### src/rtl/controlador_atributos_n_pkg.sv
// Shared Tamagotchi definitions: one-hot pet-state codes, default attribute indices
// and the saturating rise/decay rules applied by the attribute engine.
package tamagotchi_pkg;

    localparam logic [4:0] ST_INTRO      = 5'd0;
    localparam logic [4:0] ST_IDLE       = 5'd1;
    localparam logic [4:0] ST_DORMINDO   = 5'd2;
    localparam logic [4:0] ST_COMENDO    = 5'd4;
    localparam logic [4:0] ST_DANDO_AULA = 5'd8;
    localparam logic [4:0] ST_MORTO      = 5'd16;

    localparam int FOME       = 0;
    localparam int FELICIDADE = 1;
    localparam int SONO       = 2;

    typedef enum logic [1:0] {
        UPD_HOLD,
        UPD_RISE,
        UPD_DECAY
    } upd_mode_e;

    // Evaluated at 32 bits so the caller can use any attribute width up to 31.
    function automatic logic [31:0] sat_rise(input logic [31:0] a,
                                             input logic [31:0] max_v,
                                             input logic [31:0] vel);
        return (a > max_v - vel) ? max_v : a + vel;
    endfunction

    function automatic logic [31:0] sat_decay(input logic [31:0] a,
                                              input logic [31:0] vel);
        return (a <= vel) ? 32'd0 : a - vel;
    endfunction

endpackage

### src/rtl/controlador_atributos_n_if.sv
// Valid/ready boost channel used by game events to add one-shot increments to an attribute.
interface controlador_atributos_n_if #(
    parameter int NUM_ATTR = 3,
    parameter int ATTR_W   = 8
);
    localparam int IDX_W = (NUM_ATTR > 1) ? $clog2(NUM_ATTR) : 1;

    logic              boost_valid;
    logic [IDX_W-1:0]  boost_idx;
    logic [ATTR_W-1:0] boost_amt;
    logic              boost_ready;

    modport master (output boost_valid, output boost_idx, output boost_amt, input boost_ready);
    modport slave  (input boost_valid, input boost_idx, input boost_amt, output boost_ready);
endinterface

### src/rtl/controlador_atributos_n_gerador_tick.sv
// Free-running prescaler: counts 0..TICK_DIV-1 and flags the last count as the update tick.
module gerador_tick #(
    parameter int TICK_DIV = 8388608
) (
    input  logic clk,
    input  logic rst_n,
    output logic tick
);
    localparam int              CNT_W    = $clog2(TICK_DIV);
    localparam logic [CNT_W-1:0] CNT_LAST = CNT_W'(TICK_DIV - 1);

    logic [CNT_W-1:0] cnt_q;
    logic [CNT_W-1:0] cnt_d;

    assign tick  = (cnt_q == CNT_LAST);
    assign cnt_d = tick ? '0 : cnt_q + CNT_W'(1);

    always_ff @(posedge clk or negedge rst_n) begin
        if (!rst_n) cnt_q <= '0;
        else        cnt_q <= cnt_d;
    end
endmodule

### src/rtl/controlador_atributos_n.sv
// Attribute engine: NUM_ATTR saturating counters updated per tick by pet state, plus boost port.
// Optional starvation detector enabled by defining ATTR_CRIT_EN.
module controlador_atributos_n
    import tamagotchi_pkg::*;
#(
    parameter int NUM_ATTR     = 3,
    parameter int ATTR_W       = 8,
    parameter int TICK_DIV     = 8388608,
    parameter int ATTR_MAX     = 100,
    parameter int VEL_UP       = 3,
    parameter int VEL_DOWN     = 1,
    parameter logic [NUM_ATTR*ATTR_W-1:0] INIT_VALS = {8'd50, 8'd70, 8'd80},
    parameter int IDX_COMENDO  = FOME,
    parameter int IDX_AULA     = FELICIDADE,
    parameter int IDX_DORMINDO = SONO,
    parameter int CRIT_TICKS   = 3,
    localparam int IDX_W       = (NUM_ATTR > 1) ? $clog2(NUM_ATTR) : 1
) (
    input  logic                       clk,
    input  logic                       rst_n,
    input  logic [4:0]                 estado,
    controlador_atributos_n_if.slave   boost,
    output logic [NUM_ATTR*ATTR_W-1:0] attrs,
    output logic                       tick,
    output logic                       critical,
    output logic [IDX_W-1:0]           crit_idx
);
    logic                boost_acc;
    logic [NUM_ATTR-1:0] boost_hit;

    gerador_tick #(.TICK_DIV(TICK_DIV)) u_gerador_tick (
        .clk   (clk),
        .rst_n (rst_n),
        .tick  (tick)
    );

    // Tick has priority: ready drops on the tick cycle so a pending boost waits one cycle.
    assign boost.boost_ready = rst_n & ~tick;
    assign boost_acc         = boost.boost_valid & boost.boost_ready;

`ifdef ATTR_CRIT_EN
    localparam int ZR_W = $clog2(CRIT_TICKS + 1);
    logic [NUM_ATTR-1:0] crit_hit;
    logic [NUM_ATTR-1:0] post_nz;
`endif

    generate
        for (genvar gi = 0; gi < NUM_ATTR; gi++) begin : g_ch
            logic [ATTR_W-1:0] attr_q;
            logic [ATTR_W-1:0] attr_d;
            logic [ATTR_W:0]   boost_sum;
            upd_mode_e         mode;

            always_comb begin
                mode = UPD_DECAY;
                case (estado)
                    ST_INTRO, ST_MORTO: mode = UPD_HOLD;
                    ST_COMENDO:         mode = (gi == IDX_COMENDO)  ? UPD_RISE : UPD_DECAY;
                    ST_DANDO_AULA:      mode = (gi == IDX_AULA)     ? UPD_RISE : UPD_DECAY;
                    ST_DORMINDO:        mode = (gi == IDX_DORMINDO) ? UPD_RISE : UPD_DECAY;
                    default:            mode = UPD_DECAY;
                endcase
            end

            assign boost_hit[gi] = boost_acc && (int'(boost.boost_idx) == gi);
            assign boost_sum     = {1'b0, attr_q} + {1'b0, boost.boost_amt};

            always_comb begin
                attr_d = attr_q;
                if (tick) begin
                    case (mode)
                        UPD_RISE:  attr_d = ATTR_W'(sat_rise(32'(attr_q), 32'(ATTR_MAX), 32'(VEL_UP)));
                        UPD_DECAY: attr_d = ATTR_W'(sat_decay(32'(attr_q), 32'(VEL_DOWN)));
                        default:   attr_d = attr_q;
                    endcase
                end else if (boost_hit[gi]) begin
                    attr_d = (boost_sum > (ATTR_W+1)'(ATTR_MAX)) ? ATTR_W'(ATTR_MAX)
                                                                 : boost_sum[ATTR_W-1:0];
                end
            end

            always_ff @(posedge clk or negedge rst_n) begin
                if (!rst_n) attr_q <= INIT_VALS[gi*ATTR_W +: ATTR_W];
                else        attr_q <= attr_d;
            end

            assign attrs[gi*ATTR_W +: ATTR_W] = attr_q;

`ifdef ATTR_CRIT_EN
            logic [ZR_W-1:0] zrun_q;
            logic [ZR_W-1:0] zrun_d;

            // Run length saturates at CRIT_TICKS so a long starvation never wraps back to zero.
            always_comb begin
                zrun_d = zrun_q;
                if (tick) begin
                    if (attr_d != '0)                         zrun_d = '0;
                    else if (zrun_q != ZR_W'(CRIT_TICKS))     zrun_d = zrun_q + ZR_W'(1);
                end
            end

            always_ff @(posedge clk or negedge rst_n) begin
                if (!rst_n) zrun_q <= '0;
                else        zrun_q <= zrun_d;
            end

            assign crit_hit[gi] = tick && (zrun_d == ZR_W'(CRIT_TICKS));
            assign post_nz[gi]  = (attr_d != '0);
`endif
        end
    endgenerate

`ifdef ATTR_CRIT_EN
    logic             critical_q;
    logic             critical_d;
    logic [IDX_W-1:0] crit_idx_q;
    logic [IDX_W-1:0] crit_idx_d;

    always_comb begin
        critical_d = critical_q;
        crit_idx_d = crit_idx_q;
        if (!critical_q && (|crit_hit)) begin
            critical_d = 1'b1;
            for (int i = NUM_ATTR - 1; i >= 0; i--) begin
                if (crit_hit[i]) crit_idx_d = IDX_W'(i);
            end
        end else if (critical_q && (boost.boost_idx == crit_idx_q) && (|(boost_hit & post_nz))) begin
            critical_d = 1'b0;
        end
    end

    always_ff @(posedge clk or negedge rst_n) begin
        if (!rst_n) begin
            critical_q <= 1'b0;
            crit_idx_q <= '0;
        end else begin
            critical_q <= critical_d;
            crit_idx_q <= crit_idx_d;
        end
    end

    assign critical = critical_q;
    assign crit_idx = crit_idx_q;
`else
    assign critical = 1'b0;
    assign crit_idx = '0;
`endif
endmodule

### src/flat_wrapper.sv
// flat-port wrapper written by rule: the top's interface ports become plain ports
module controlador_atributos_n_flat import tamagotchi_pkg::*;
#(
    parameter int NUM_ATTR     = 3,
    parameter int ATTR_W       = 8,
    parameter int TICK_DIV     = 8388608,
    parameter int ATTR_MAX     = 100,
    parameter int VEL_UP       = 3,
    parameter int VEL_DOWN     = 1,
    parameter logic [NUM_ATTR*ATTR_W-1:0] INIT_VALS = {8'd50, 8'd70, 8'd80},
    parameter int IDX_COMENDO  = FOME,
    parameter int IDX_AULA     = FELICIDADE,
    parameter int IDX_DORMINDO = SONO,
    parameter int CRIT_TICKS   = 3,
    localparam int IDX_W       = (NUM_ATTR > 1) ? $clog2(NUM_ATTR) : 1
)
  (clk, rst_n, estado, attrs, tick, critical, crit_idx, boost_boost_valid, boost_boost_idx, boost_boost_amt, boost_boost_ready);
  controlador_atributos_n_if #(.NUM_ATTR(NUM_ATTR), .ATTR_W(ATTR_W)) boost_i ();
  input  logic clk;
  input  logic rst_n;
  input  logic [4:0] estado;
  output logic [NUM_ATTR*ATTR_W-1:0] attrs;
  output logic tick;
  output logic critical;
  output logic [IDX_W-1:0] crit_idx;
  input wire logic [$bits(boost_i.boost_valid)-1:0] boost_boost_valid;
  input wire logic [$bits(boost_i.boost_idx)-1:0] boost_boost_idx;
  input wire logic [$bits(boost_i.boost_amt)-1:0] boost_boost_amt;
  output wire logic [$bits(boost_i.boost_ready)-1:0] boost_boost_ready;
  assign boost_i.boost_valid = boost_boost_valid;
  assign boost_i.boost_idx = boost_boost_idx;
  assign boost_i.boost_amt = boost_boost_amt;
  assign boost_boost_ready = boost_i.boost_ready;
  controlador_atributos_n #(.NUM_ATTR(NUM_ATTR), .ATTR_W(ATTR_W), .TICK_DIV(TICK_DIV), .ATTR_MAX(ATTR_MAX), .VEL_UP(VEL_UP), .VEL_DOWN(VEL_DOWN), .INIT_VALS(INIT_VALS), .IDX_COMENDO(IDX_COMENDO), .IDX_AULA(IDX_AULA), .IDX_DORMINDO(IDX_DORMINDO), .CRIT_TICKS(CRIT_TICKS)) u_core (.clk(clk), .rst_n(rst_n), .estado(estado), .boost(boost_i), .attrs(attrs), .tick(tick), .critical(critical), .crit_idx(crit_idx));
endmodule
### config.mk
export PLATFORM = ihp-sg13g2
export DESIGN_NAME = controlador_atributos_n_flat
export DESIGN_NICKNAME = d
export VERILOG_FILES = /design/src/rtl/controlador_atributos_n_pkg.sv /design/src/rtl/controlador_atributos_n_if.sv /design/src/rtl/controlador_atributos_n_gerador_tick.sv /design/src/rtl/controlador_atributos_n.sv /design/src/flat_wrapper.sv
export SDC_FILE = /design/constraint.sdc
export NUM_CORES = 1
export LEC_CHECK = 0
export ABC_AREA = 1
export ABC_CLOCK_PERIOD_IN_PS = 4760
export BUFFER_PORTS_ARGS = -buffer_cell sg13g2_buf_1
export CAP_MARGIN = 20
export CELL_PAD_IN_SITES_DETAIL_PLACEMENT = 1
export CELL_PAD_IN_SITES_GLOBAL_PLACEMENT = 2
export CORE_UTILIZATION = 40
export DETAILED_ROUTE_END_ITERATION = 16
export PLACE_DENSITY_LB_ADDON = 0.1
export SYNTH_ARGS = -nofsm -noshare
export SYNTH_HDL_FRONTEND = slang
export SYNTH_HIERARCHICAL = 1
export SYNTH_SLANG_ARGS = --single-unit
### constraint.sdc
create_clock -name clk -period 4.76 [get_ports clk]
set_input_delay 0.952 -clock clk [delete_from_list [all_inputs] [get_ports clk]]
set_output_delay 0.952 -clock clk [all_outputs]
set_load 0.02 [all_outputs]
* Word-level counts from Yosys, hierarchy flattened
Index checks and enable logic that the tools add are counted.
W data, S select, Z words.
** Word-level totals
- Output and inout bits :: 29
- Bits of input ports :: 18
- Word-level logic and storage cells :: 76
- Flip-flop bits (word level) :: 47
** Cells by class
- Mux-type cells :: 22
- Order comparisons :: 9
- Eq/ne operators :: 16
- Add/sub/neg operators :: 10
- Bitwise operators :: 3
- Reduce and logical (&&, ||, !) cells :: 12
** Operators by type and width (count)
- $mux W8 :: 15
- $pmux W8 S2 :: 3
- $add A8 B8 Y9 :: 3
- $gt A9 B7 Y1 const B :: 3
- $add A8 B2 Y8 const B :: 3
- $gt A8 B7 Y1 const B :: 3
- $le A8 B1 Y1 const B :: 3
- $sub A8 B1 Y8 const B :: 3
- $add A23 B1 Y23 const B :: 1
- $eq A23 B23 Y1 const B :: 1
- $mux W23 :: 1
- $pmux W2 S2 :: 3
- $eq A2 B2 Y1 const B :: 5
- $ne A3 B3 Y1 const B :: 3
- $eq A2 B1 Y1 const B :: 3
- $reduce_and A2 Y1 :: 3
- $reduce_bool A2 Y1 :: 3
- $eq A5 B2 Y1 const B :: 1
- $eq A5 B3 Y1 const B :: 1
- $eq A5 B4 Y1 const B :: 1
- $eq A5 B5 Y1 const B :: 1
- $logic_not A5 Y1 :: 1
- $logic_and A1 B1 Y1 :: 3
- $and A1 B1 Y1 :: 2
- other kinds (3) :: 3

* Longest topological paths before layout
Gate-level depths: netlist of run 1.
- Word-level depth :: 7
- Mapped depth :: 19
- Depth with buffers taken out :: 17

* Hierarchy
Netlist of run 1, hierarchy kept.
** Modules (own cells, without submodules)
- controlador_atributos_n :: sequential area each 1175.7 um^2, instances 1, area an instance 5158.2 um^2, cells each 474
- gerador_tick :: sequential area each 1126.7 um^2, instances 1, area an instance 1749.1 um^2, cells each 87

* Least setup slack after synthesis of run 1
OpenSTA, ideal clock, no wires.
- Path type :: register -> output
- Start :: reg u_core.u_gerador_tick.cnt_q[0]
- End :: out boost_boost_ready
- Required time :: 3.808 ns
- Arrival :: 1.798 ns
- Stages on the path, launching flop included :: 13
- Path buffers :: 1
- Setup slack :: 2.010 ns
- Cell sequence :: dfrbpq_1 -> nand2_2 -> nor3_2 -> nand4_1 -> nor3_2 -> nand3_1 -> nor3_2 -> nand3_1 -> nor2_2 -> nand3_1 -> nor2_1 -> buf_1 -> nor2b_1
** On the way
- Word-level cells in the longest chain between the ends :: 3
** RTL lines
- from (decl) :: RTL line controlador_atributos_n_gerador_tick.sv:12 : logic [CNT_W-1:0] cnt_q;
- from (signal assigned) :: RTL line controlador_atributos_n_gerador_tick.sv:20 : else cnt_q <= cnt_d;
- $eq A23 B23 Y1 :: RTL line controlador_atributos_n_gerador_tick.sv:15 : assign tick = (cnt_q == CNT_LAST);
- via tick :: RTL line flat_wrapper.sv:23 : output logic tick;
- $not A1 Y1 :: RTL line controlador_atributos_n.sv:38 : assign boost.boost_ready = rst_n & ~tick;
- $and A1 B1 Y1 :: RTL line controlador_atributos_n.sv:38
- to (decl) :: RTL line flat_wrapper.sv:29 : output wire logic [$bits(boost_i.boost_ready)-1:0] boost_boost_ready;
The timed path passes the listed nets, and every way through them passes these cells.

* Final worst setup path of run 1
- Start :: reg u_core.u_gerador_tick.cnt_q[0]
- End :: out tick
** On the way
- Word-level cells in the longest chain between the ends :: 1
** RTL lines (RTL line)
- $eq A23 B23 Y1 :: controlador_atributos_n_gerador_tick.sv:15
- to (decl) :: flat_wrapper.sv:23
Every way passes these cells.

==> results of run 1 <==
## layout make-up
class                      count  share of cell area, %
multi-input combinational    411                  53.61
timing repair buffer          58                  5.917
tie                            3                 0.3060
inverter                      76                  5.891
sequential                    47                  32.36
clock buffer                   9                  1.836
clock inverter                 1                0.07651
## metrics by stage
stage | hold WS (ns) | setup slack (ns) | total power [W] | cell area, um^2
floorplan | 0.2580 | 2.010 | 0.0009790 | 6922
global placement | 0.2710 | 1.887 | 0.001057 | 6978
detailed placement | 0.2742 | 1.774 | 0.001066 | 6978
CTS | 0.2892 | 1.503 | 0.001229 | 7114
global route | 0.2984 | 1.268 | 0.001305 | 7114
finish | 0.2840 | 1.551 | 0.001217 | 7114
## critical path, cell delays in order (launching register included)
cell and delay, ns:
dfrbpq_1 0.22, nand2_2 0.08, nor3_2 0.11, nand4_1 0.21, nor3_2 0.16, nand3_1 0.18, nor3_2 0.17, nand3_1 0.22
nor2_2 0.11, nand3_1 0.12, nor2_1 0.09, buf_1 0.18, buf_1 0.17
## power breakdown
part | total (W) | switching [W] | internal, W
Clock | 0.000163 | 0.0000920 | 0.0000703
Sequential | 0.000633 | 0.0000482 | 0.000585
Combinational | 0.000421 | 0.000268 | 0.000153
Total | 0.00122 | 0.000408 | 0.000809
## cells in the mapped netlist
master	n
o21ai_1	32
nor2b_2	2
nor3_2	4
dfrbpq_1	47
nor2b_1	9
inv_1	73
nand2b_1	4
nand2_1	88
nand2_2	18
buf_16	1
a22oi_1	3
nand3b_1	5
nor2_1	81
a21o_1	2
a221oi_1	2
nand4_1	4
a21oi_2	3
xnor2_1	25
xor2_1	20
nor4_1	4
buf_4	3
inv_2	3
buf_2	1
tielo	1
a21oi_1	41
nor3_1	14
and2_1	2
nor2_2	3
nand3_1	45
buf_8	7
buf_1	14
## sequential cells by signal, indices dropped and copies added (netlist names)
signal / cells
u_core/g_ch.attr_q: 24
u_core/u_gerador_tick/cnt_q: 23
## cells by family after synthesis
kind of cell,share of synthesized area (%)
xor+xnor,9.456
buf+inv,11.35
flops,33.33
compound gates,11.48
simple gates,34.28
other cells,0.1051
## path summary, 6_finish.rpt
kind | to | slack, ns | from | cells past startpoint
max | tick | 1.55 | u_core/u_gerador_tick/cnt_q[0] | 12
min | u_core/u_gerador_tick/cnt_q[2] | 0.28 | u_core/u_gerador_tick/cnt_q[2] | 1
max reg2reg | u_core/g_ch[0].attr_q[5] | 1.90 | u_core/u_gerador_tick/cnt_q[0] | 18
min reg2reg | u_core/u_gerador_tick/cnt_q[2] | 0.28 | u_core/u_gerador_tick/cnt_q[2] | 1
max in group asynchronous | u_core/u_gerador_tick/cnt_q[10] | 2.63 | rst_n | 6
min in group asynchronous | u_core/u_gerador_tick/cnt_q[15] | 1.14 | rst_n | 2
## per-layer routing
metal,wire length [um],GRT usage [%],part of all wire (%)
Metal2,7716,18.12,53
Metal3,6488,11.55,45
Metal4,224,0.3110,1.6
Metal5,0,0,0
==> results.md, run 1 <==
* Status: finished clean
* Max-slew violation count at 0
* Fmax at 311.6 MHz
* CP Launch Type: flop
* Post-Route Setup TNS at 0 ns
* Fin util at 42.24%
* Register area at 2302 um^2
* Final ANT Viol Nets at 0
* Final Hold Viols at 0
* Core box area at 16840 um^2
* CTS tree: done
* Crit path required time at 3.81 ns
* Commonest non-fill, non-tap cell in the layout: nand2_1
* Crit path capture type: primary output
* Tap cells at 0
* Post-Syn Area at 6907 um^2
* Syn Area/Cell at 12.31 um^2
* Post CTS Setup Buffer Count at 0
* CTS buffer count at 9
* Routed WL at 14430 um
* Max clock buf depth at 2
* Minimum clock period at 3.209 ns
* Slew Limit Headroom at 80.80%
* Clock skew at 0.007806 ns
* Area contributors post-synth: dfrbpq_1 (33%), nand2_1 (9.2%), nor2_1 (8.5%), nand3_1 (5.9%), inv_1 (5.8%)
* Post-CTS sizing at 0
* Via count at 3510
* Unrepaired setup endpoints after global routing: no
* Initial Utilization at 41.01%
* First-pass GRT wire length at 23670 um
* Post-Place Cells at 595
* PortBufs at 43
* # rows at 34
* DR pass1 iterations at 4
* Nets@finish at 624
* # IOs at 47
* Wire per inst at 23.85 um
* Antenna Cells at 0
* WP data arrival at 2.26 ns
* Clock Latency Late Sink at 0.24 ns
* RD Place Congestion at 0.5072
* Gr ovfl total at 0
* Max-fanout violation count at 0
* # fillers at 1301
* Residual DRC at 0
* Most frequent cells in the layout: nand2_1 (88), nor2_1 (81), inv_1 (74)
* Detailed placement HPWL at 11990 um
* Chip width at 166.4 um
* Antenna violations before repair at 0
* Critical-path maximum fanout at 8
* Fraction of layout cells with a size suffix above 1 at 6.942%
* GR Util All Layers at 7.300%
* H-tree levels at 3
* Highest ir drop seen on vdd at 0.001594 V
* Pin count of the biggest net entering global routing at 9
* Cell Count, Final, Fillers Out at 605
* Chip height at 166.4 um
* Vias per inst at 5.802
* Clock Sinks at 47
* Die ar. at 27690 um^2
* Hold Path Class: flop to flop
* Yosys warning count at 5
* Lkg Pwr at 567.4 nW
* Area Growth Syn to Fin at 2.994%
* Worst Path Class, Setup: flop to primary output
* Synth cell types at 31
* Initial DRC Count at 125
* Clk slew on worst S/H paths at 0.05 ns
* Area fraction of the dominant cell type after synthesis at 33.33%
* Final period utilization at 67.42%
* Post-Syn Instances at 561
* PwrDens at 171.1 nW/um^2
* Footprint of the multi-input gates at 3814 um^2
* Worst Tran Pin Value at 0.4815 ns
* Yosys reg bits at 47
* Hold buffers post-CTS at 0
* Seq/Total Area, Yosys at 33.33%
* Final setup fails at 0
* Vias in the first global route at 3787
* Root Buffer: buf_4
* Max-cap violation count at 0
* Cell taking the most area after synthesis: dfrbpq_1
No activity file was read; power rests on OpenSTA's default activity.
==> run 2: changes to the inputs <==
--- a/config.mk
+++ b/config.mk
@@ -6,12 +6,12 @@
 export NUM_CORES = 1
 export LEC_CHECK = 0
 export ABC_AREA = 1
-export ABC_CLOCK_PERIOD_IN_PS = 4760
+export ABC_CLOCK_PERIOD_IN_PS = 2700
 export BUFFER_PORTS_ARGS = -buffer_cell sg13g2_buf_1
 export CAP_MARGIN = 20
 export CELL_PAD_IN_SITES_DETAIL_PLACEMENT = 1
 export CELL_PAD_IN_SITES_GLOBAL_PLACEMENT = 2
-export CORE_UTILIZATION = 40
+export CORE_UTILIZATION = 33
 export DETAILED_ROUTE_END_ITERATION = 16
 export PLACE_DENSITY_LB_ADDON = 0.1
 export SYNTH_ARGS = -nofsm -noshare
==> constraint.sdc (replaced) <==
create_clock -name clk -period 2.7 [get_ports clk]
set_input_delay 0.54 -clock clk [delete_from_list [all_inputs] [get_ports clk]]
set_output_delay 0.54 -clock clk [all_outputs]
set_load 0.02 [all_outputs]
==> run 2 against run 1 <==
Clock power grew to 2.7 times the previous value. Clock skew shrank 0.0031 ns. Highest routed layer unchanged. Critical path type unchanged. Critical path depth unchanged. Count of clock-buffer cells in the layout stayed put.
==> results.md, run 2 (synthesis results as in run 1) <==
* Gr ovfl total at 0 (unchanged)
* Routed WL at 15640 um (+8.4%)
* Crit path capture type: primary output
* Root Buffer: buf_8
* Final period utilization at 90.81%
* Critical-path cell list: nand2_2 -> nor3_2 -> nand4_1 -> nor3_2 -> nand3_1 -> nor3_2 -> nand3_1 -> nor2_2 -> nand3_1 -> nor2_2 -> buf_4 -> buf_2
* Routed wl Metal4 at 169 um (-25%)
* Hold Path Sink: u_core/u_gerador_tick/cnt_q[0]
* Max-slew violation count at 0 (unchanged)
* Slowest CP cell: dfrbpq_1
* Antenna violations before repair at 0 (unchanged)
* FF-to-FF End: u_core/g_ch[2].attr_q[1]
* Delay-heaviest family, CP: simple AND/OR/NAND/NOR gates
* Critical R2R Launch: u_core/u_gerador_tick/cnt_q[0]
* Antenna Cells at 0 (unchanged)
* Die ar. at 32280 um^2 (+17%)
* PortBufs at 43 (unchanged)
* Commonest non-fill, non-tap cell in the layout: nand2_1
* WL Metal2 at 8103 um (+5.0%)
* Highest ir drop seen on vdd at 0.01010 V (+530%)
* Crit path required time at 2.16 ns (-1.65 ns)
* Slew Limit Headroom at 87.57% (+6.8 points)
* Cell Count, Final, Fillers Out at 617 (+2.0%)
* Detailed placement HPWL at 12660 um (+5.5%)
* Core box area at 20140 um^2 (+20%)
* Clock skew at 0.004752 ns (-0.003055 ns)
* Status: finished clean
* Vias in the first global route at 3864 (+2.0%)
* Biggest regs: u_core/g_ch.attr_q x24, u_core/u_gerador_tick/cnt_q x23
* Area Growth Syn to Fin at 5.621%
* Total chip power at 0.002308 W (+90%)
* Largest register FFs at 24 (unchanged)
* RD Place Congestion at 0.5052 (-0.39%)
* Fmax at 407.9 MHz
* Residual DRC at 0 (unchanged)
* Pin count of the biggest net entering global routing at 9 (unchanged)
* PwrDens at 316.4 nW/um^2 (+85%)
* Crit path buf inv count at 2 (unchanged)
* GR Util All Layers at 6.791% (-0.51 points)
* Chip width at 179.7 um (+8.0%)
* Final setup fails at 0 (unchanged)
* # IOs at 47 (unchanged)
* CTS buffer count at 9 (unchanged)
* Hold Path Class: flop to flop
* First-pass GRT wire length at 25050 um (+5.8%)
* Clk slew on worst S/H paths at 0.03 ns (-0.02 ns)
* Clock Latency Late Sink at 0.18 ns (-0.06 ns)
* Most frequent cells in the layout: nand2_1 (88), nor2_1 (80), inv_1 (74)
* WP data arrival at 1.91 ns (-0.35 ns)
* H-tree levels at 3 (unchanged)
* Final Hold Viols at 0 (unchanged)
* Max-cap violation count at 0 (unchanged)
* Max clock buf depth at 2 (unchanged)
* Post-Route Setup TNS at 0 ns (unchanged)
* CP Launch Type: flop
* Vias per inst at 5.827 (+0.43%)
* Initial Utilization at 34.30% (-6.7 points)
* Wire per inst at 25.34 um (+6.2%)
* Hold buffers post-CTS at 0 (unchanged)
* Clock Sinks at 47 (unchanged)
* # rows at 37 (+8.8%)
* DR WL Metal3 at 7362 um (+13%)
* Max-fanout violation count at 0 (unchanged)
* Max stage delay on crit path at 0.21 ns (about the same)
* Worst Path Class, Setup: flop to primary output
* Reg-to-reg slack, setup at 0.30 ns (-1.60 ns)
* Lkg Pwr at 763.8 nW (+35%)
* DR pass1 iterations at 4 (unchanged)
* Worst Tran Pin Value at 0.3116 ns (-0.1699 ns)
* Fraction of layout cells with a size suffix above 1 at 7.293% (+0.35 points)
* Minimum clock period at 2.452 ns
* Fin util at 36.23% (-6.0 points)
* Via count at 3595 (+2.4%)
* Chip height at 179.7 um (+8.0%)
* CTS tree: done
* Hold depth at 1 (unchanged)
* Top reg by flops: u_core/g_ch.attr_q
* Post-Place Cells at 597 (+0.34%)
* Critical-path maximum fanout at 8 (unchanged)
* Hold path start: u_core/u_gerador_tick/cnt_q[0]
* Final ANT Viol Nets at 0 (unchanged)
* R2R cell count at 18 (unchanged)
* Tap cells at 0 (unchanged)
* Nets@finish at 636 (+1.9%)
* Initial DRC Count at 124 (-0.80%)
[run 2: cell count changes in the layout (fill, tap and decap cells not counted)]
cell	change
buf_1	+10
buf_2	+1
buf_4	-8
buf_8	+9
nor2_1	-1
nor2_2	+1
[run 2: layout make-up]
type	instances	area (um^2)
flip-flops and latches	47	2302
tie cells	3	21.77
multi-input cells	411	3817
repair buffers	70	517.1
fillers	1566	12840
clock buffers	9	212.3
clock inverters	1	5.443
inverters	76	419.1
[run 2: layer usage]
metal   global-route usage, %  part of all wire (%)
Metal2                  16.24                    52
Metal3                  11.38                    47
Metal4                      0                   1.1
Metal5                      0                     0
[run 2: per-stage QoR]
stage | setup WS [ns] | instance area, um^2 | hold slack [ns]
global placement | 0.2477 | 6995 | 0.2686
detailed placement | 0.04598 | 6995 | 0.2737
global route | -0.01592 | 7296 | 0.2950
floorplan | 0.1842 | 6922 | 0.2580
finish | 0.2482 | 7296 | 0.2801
CTS | 0.001564 | 7220 | 0.2851
[run 2: worst max-delay path by stage]
stage | from | to | slack [ns] | depth (start not counted)
after floorplan | u_core/u_gerador_tick/cnt_q[0] | u_core/g_ch[1].attr_q[0] | 0.18 | 19
after global placement | u_core/u_gerador_tick/cnt_q[0] | tick | 0.25 | 12
after detailed placement | u_core/u_gerador_tick/cnt_q[0] | u_core/g_ch[2].attr_q[1] | 0.05 | 18
after CTS | u_core/u_gerador_tick/cnt_q[0] | tick | 0.002 | 12
after global routing | u_core/u_gerador_tick/cnt_q[0] | u_core/g_ch[2].attr_q[1] | -0.02 | 18
final | u_core/u_gerador_tick/cnt_q[0] | tick | 0.25 | 12
[run 2: worst reg2reg max path, stage delays in order, from the launching register on]
cell	delay, ns
dfrbpq_1	0.21
nand2_2	0.08
nor3_2	0.11
nand4_1	0.17
nor3_2	0.13
nand3_1	0.13
nor3_2	0.15
nand3_1	0.15
nor2_2	0.10
nand3_1	0.13
nor2_2	0.12
inv_1	0.10
nor3_1	0.14
inv_1	0.09
nand2_1	0.12
buf_1	0.18
nor2_1	0.07
nand2_1	0.06
nand2_1	0.05
[run 2: report_power, final]
part           internal, W  switching [W]
sequential         0.00104      0.0000911
combinational     0.000270       0.000471
clock             0.000247       0.000193
total              0.00155       0.000755
[run 2: repair_timing]
item                                    4_1_cts  5_1_grt
gates resized for setup                       0        3
pin swaps                                     1        6
setup buffers                                 1        9
endpoints found under the setup margin        1       25
==> run 3: changes to the inputs <==
--- a/config.mk
+++ b/config.mk
@@ -16,5 +16,4 @@
 export PLACE_DENSITY_LB_ADDON = 0.1
 export SYNTH_ARGS = -nofsm -noshare
 export SYNTH_HDL_FRONTEND = slang
-export SYNTH_HIERARCHICAL = 1
 export SYNTH_SLANG_ARGS = --single-unit
==> run 3 against run 2 <==
First-iteration DRC count is 6.5% lower. Register-to-register slack better by 0.13 ns. Setup slack better by 0.044 ns. Via count is 6.7% higher. Synthesized cell count is 10% higher. Final cell count is 7.5% higher. Global-route usage is 0.086 points lower. Combinational power is 21% lower. Synthesized area is 4.0% higher. Largest cell class unchanged. Core utilization is 0.26 points lower.
==> results.md, run 3 <==
* Status: finished clean
* Post-synthesis mux area share at 0% (unchanged)
* Highest ir drop seen on vdd at 0.002950 V (-71%)
* CTS buffer count at 9 (unchanged)
* Critical R2R Launch: u_core.u_gerador_tick.cnt_q[0]
* Compound-Gate Fraction of Synth Area at 7.497% (-4.0 points)
* Yosys reg bits at 47 (unchanged)
* Largest family of logic cells by synthesized area: simple AND/OR/NAND/NOR gates
* Die ar. at 33330 um^2 (+3.3%)
* Max-slew violation count at 0 (unchanged)
* H-tree levels at 3 (unchanged)
* Worst Tran Pin Value at 0.4560 ns (+0.1444 ns)
* Residual DRC at 0 (unchanged)
* Vias per inst at 5.786 (-0.70%)
* Post-Syn Instances at 618 (+10%)
* CTS tree: done
* Chip width at 182.6 um (+1.6%)
* Wire per inst at 24.43 um (-3.6%)
* Seq/Total Area, Yosys at 32.04% (-1.3 points)
* Vias in the first global route at 4246 (+9.9%)
* # rows at 38 (+2.7%)
* Top-count cell post-synth: nand2_1
* Minimum clock period at 2.408 ns (-0.04383 ns)
* Slew Limit Headroom at 81.81% (-5.8 points)
* RD Place Congestion at 0.5017 (-0.69%)
* Detailed placement HPWL at 13510 um (+6.7%)
* Tap cells at 0 (unchanged)
* Fmax at 415.3 MHz (+1.8%)
* Hold path start: u_core.u_gerador_tick.cnt_q[0]
* Via count at 3836 (+6.7%)
* Largest register FFs at 24 (unchanged)
* Cell repeated most along the worst path: nor3_2
* Initial Utilization at 34.06% (-0.23 points)
* Nets@finish at 682 (+7.2%)
* Routed WL at 16200 um (+3.6%)
* Max clock buf depth at 2 (unchanged)
* Clock skew at 0.004100 ns (-0.0006517 ns)
* Lkg Pwr at 798.7 nW (+4.6%)
* Max-cap violation count at 0 (unchanged)
* Cell taking the most area after synthesis: dfrbpq_1
* Commonest non-fill, non-tap cell in the layout: nand2_1
* Clock Latency Late Sink at 0.17 ns (about the same)
* PwrDens at 274.5 nW/um^2 (-13%)
* Max-fanout violation count at 0 (unchanged)
* Slowest CP cell: dfrbpq_1
* Pin count of the biggest net entering global routing at 9 (unchanged)
* Final period utilization at 89.18% (-1.6 points)
* Crit path capture type: primary output
* Critical-path cell list: nand2_2 -> nor3_2 -> nand4_1 -> nor3_2 -> nand4_1 -> nor3_2 -> nand2_2 -> nor3_2 -> nor2b_1 -> buf_1
* WP data arrival at 1.87 ns (-0.04 ns)
* First-pass GRT wire length at 25990 um (+3.8%)
* Post-CTS sizing at 0 (unchanged)
* Post-Syn Area at 7187 um^2 (+4.0%)
* Chip height at 182.6 um (+1.6%)
* Antenna violations before repair at 0 (unchanged)
* CP startpoint: u_core.u_gerador_tick.cnt_q[0]
* # fillers at 1657 (+5.8%)
* Biggest regs: u_core.g_ch.attr_q x24, u_core.u_gerador_tick.cnt_q x23
* Post-Route Setup TNS at 0 ns (unchanged)
* Top_reg_cell synth: dfrbpq_1
* Root Buffer: buf_8
* Clock Sinks at 47 (unchanged)
* Antenna Cells at 0 (unchanged)
* Area Growth Syn to Fin at 5.579% (about the same)
* Worst Path Class, Setup: flop to primary output
* Max stage delay on crit path at 0.21 ns (about the same)
* Unrepaired setup endpoints after global routing: no
* Yosys warning count at 1 (-4)
* CP Launch Type: flop
* Top reg by flops: u_core.g_ch.attr_q
* Most frequent cells in the layout: nand2_1 (151), inv_1 (72), buf_1 (70)
* # IOs at 47 (unchanged)
* DR pass1 iterations at 4 (unchanged)
* Syn Area/Cell at 11.63 um^2 (-5.6%)
* Core box area at 21100 um^2 (+4.8%)
* Post-synthesis xor/xnor area fraction at 9.897% (+0.44 points)
* Fraction of layout cells with a size suffix above 1 at 2.715% (-4.6 points)
* Post CTS Setup Buffer Count at 0 (-1)
* Clk slew on worst S/H paths at 0.03 ns (about the same)
* Total chip power at 0.002083 W (-9.8%)
* Final Hold Viols at 0 (unchanged)
* PortBufs at 43 (unchanged)
* Area fraction of the dominant cell type after synthesis at 32.04% (-1.3 points)
* Gr ovfl total at 0 (unchanged)
* Area contributors post-synth: dfrbpq_1 (32%), nand2_1 (15%), nand3_1 (7.3%), nor2_1 (6.4%), xnor2_1 (5.5%)
* Final setup fails at 0 (unchanged)
* Post-synth top cells: nand2_1 (151), inv_1 (71), nor2_1 (63)
* GR Util All Layers at 6.705% (-0.086 points)
* Hold Path Class: flop to flop
* Critical-path maximum fanout at 5 (-3)
* Initial DRC Count at 116 (-6.5%)
* Hold buffers post-CTS at 0 (unchanged)
* Final ANT Viol Nets at 0 (unchanged)
* Synth cell types at 25 (-19%)
* Crit path required time at 2.16 ns (about the same)
* Fraction of the mapped netlist area in simple logic gates at 40.37% (+6.1 points)
[run 3: cell types whose count changed in the layout (fill, tap and decap cells not counted), sizes merged, moves of 8 or more]
| cell | previous run | this run |
|---|---|---|
| nand2 | 106 | 156 |
| nor2 | 84 | 63 |
| a21oi | 44 | 25 |
| nor2b | 11 | 27 |
| nand3 | 45 | 58 |
| nand4 | 4 | 12 |
[run 3: path summary, 6_finish.rpt]
check / end / cells after the start / slack (ns)
setup / recovery: boost_boost_ready / 10 / 0.29
hold / removal: u_core.u_gerador_tick.cnt_q[0] / 1 / 0.29
setup reg to reg: u_core.g_ch[2].attr_q[2] / 12 / 0.43
hold reg to reg: u_core.u_gerador_tick.cnt_q[0] / 1 / 0.29
max in group asynchronous: u_core.g_ch[1].attr_q[7] / 3 / 1.45
min in group asynchronous: u_core.u_gerador_tick.cnt_q[21] / 1 / 0.74
[run 3: where the power goes]
group | internal, W | switching [W]
sequential | 0.00101 | 0.0000662
combinational | 0.000232 | 0.000352
clock | 0.000246 | 0.000174
[run 3: kinds of logic after synthesis]
family | after synthesis
xor gates and xnor gates | 49
DFF | 47
buffers and inverters | 108
and+or+nand+nor | 354
other | 1
AOI/OAI and AO/OA | 59
[run 3: routing by layer]
metal / part of all wire, % / GRT usage [%] / routed length [um]
Metal2: 53 / 15.88 / 8530
Metal3: 47 / 11.39 / 7546
Metal4: 0.52 / 0 / 84
Metal5: 0.22 / 0 / 36
[run 3: critical path, delay by kind of cell (launching register included)]
kind                   cells  cell delay, ns
buffers and inverters      1            0.13
flip-flops                 1            0.21
AND/OR/NAND/NOR            9            1.35
[run 3: through the flow]
step / setup WS [ns] / cell area [um^2] / hold WS [ns] / instances / util [%]
CTS: 0.2224 / 7581 / 0.2845 / 662 / 35.93
floorplan: 0.5835 / 7201 / 0.2578 / 620 / -
finish: 0.2921 / 7588 / 0.2858 / 663 / 35.96
global placement: 0.4228 / 7363 / 0.2701 / 652 / 34.90
detailed placement: 0.3364 / 7363 / 0.2765 / 652 / 34.90
global route: 0.02019 / 7588 / 0.3022 / 663 / 35.96
[run 3: layout make-up]
cell class | instances | area [um^2] | area share [%]
inverter | 71 | 386.5 | 5.093
sequential | 47 | 2302 | 30.34
clock inverter | 1 | 5.443 | 0.07174
tie | 3 | 21.77 | 0.2869
multi-input combinational | 462 | 4151 | 54.71
clock buffer | 9 | 212.3 | 2.798
timing repair buffer | 70 | 508.0 | 6.695
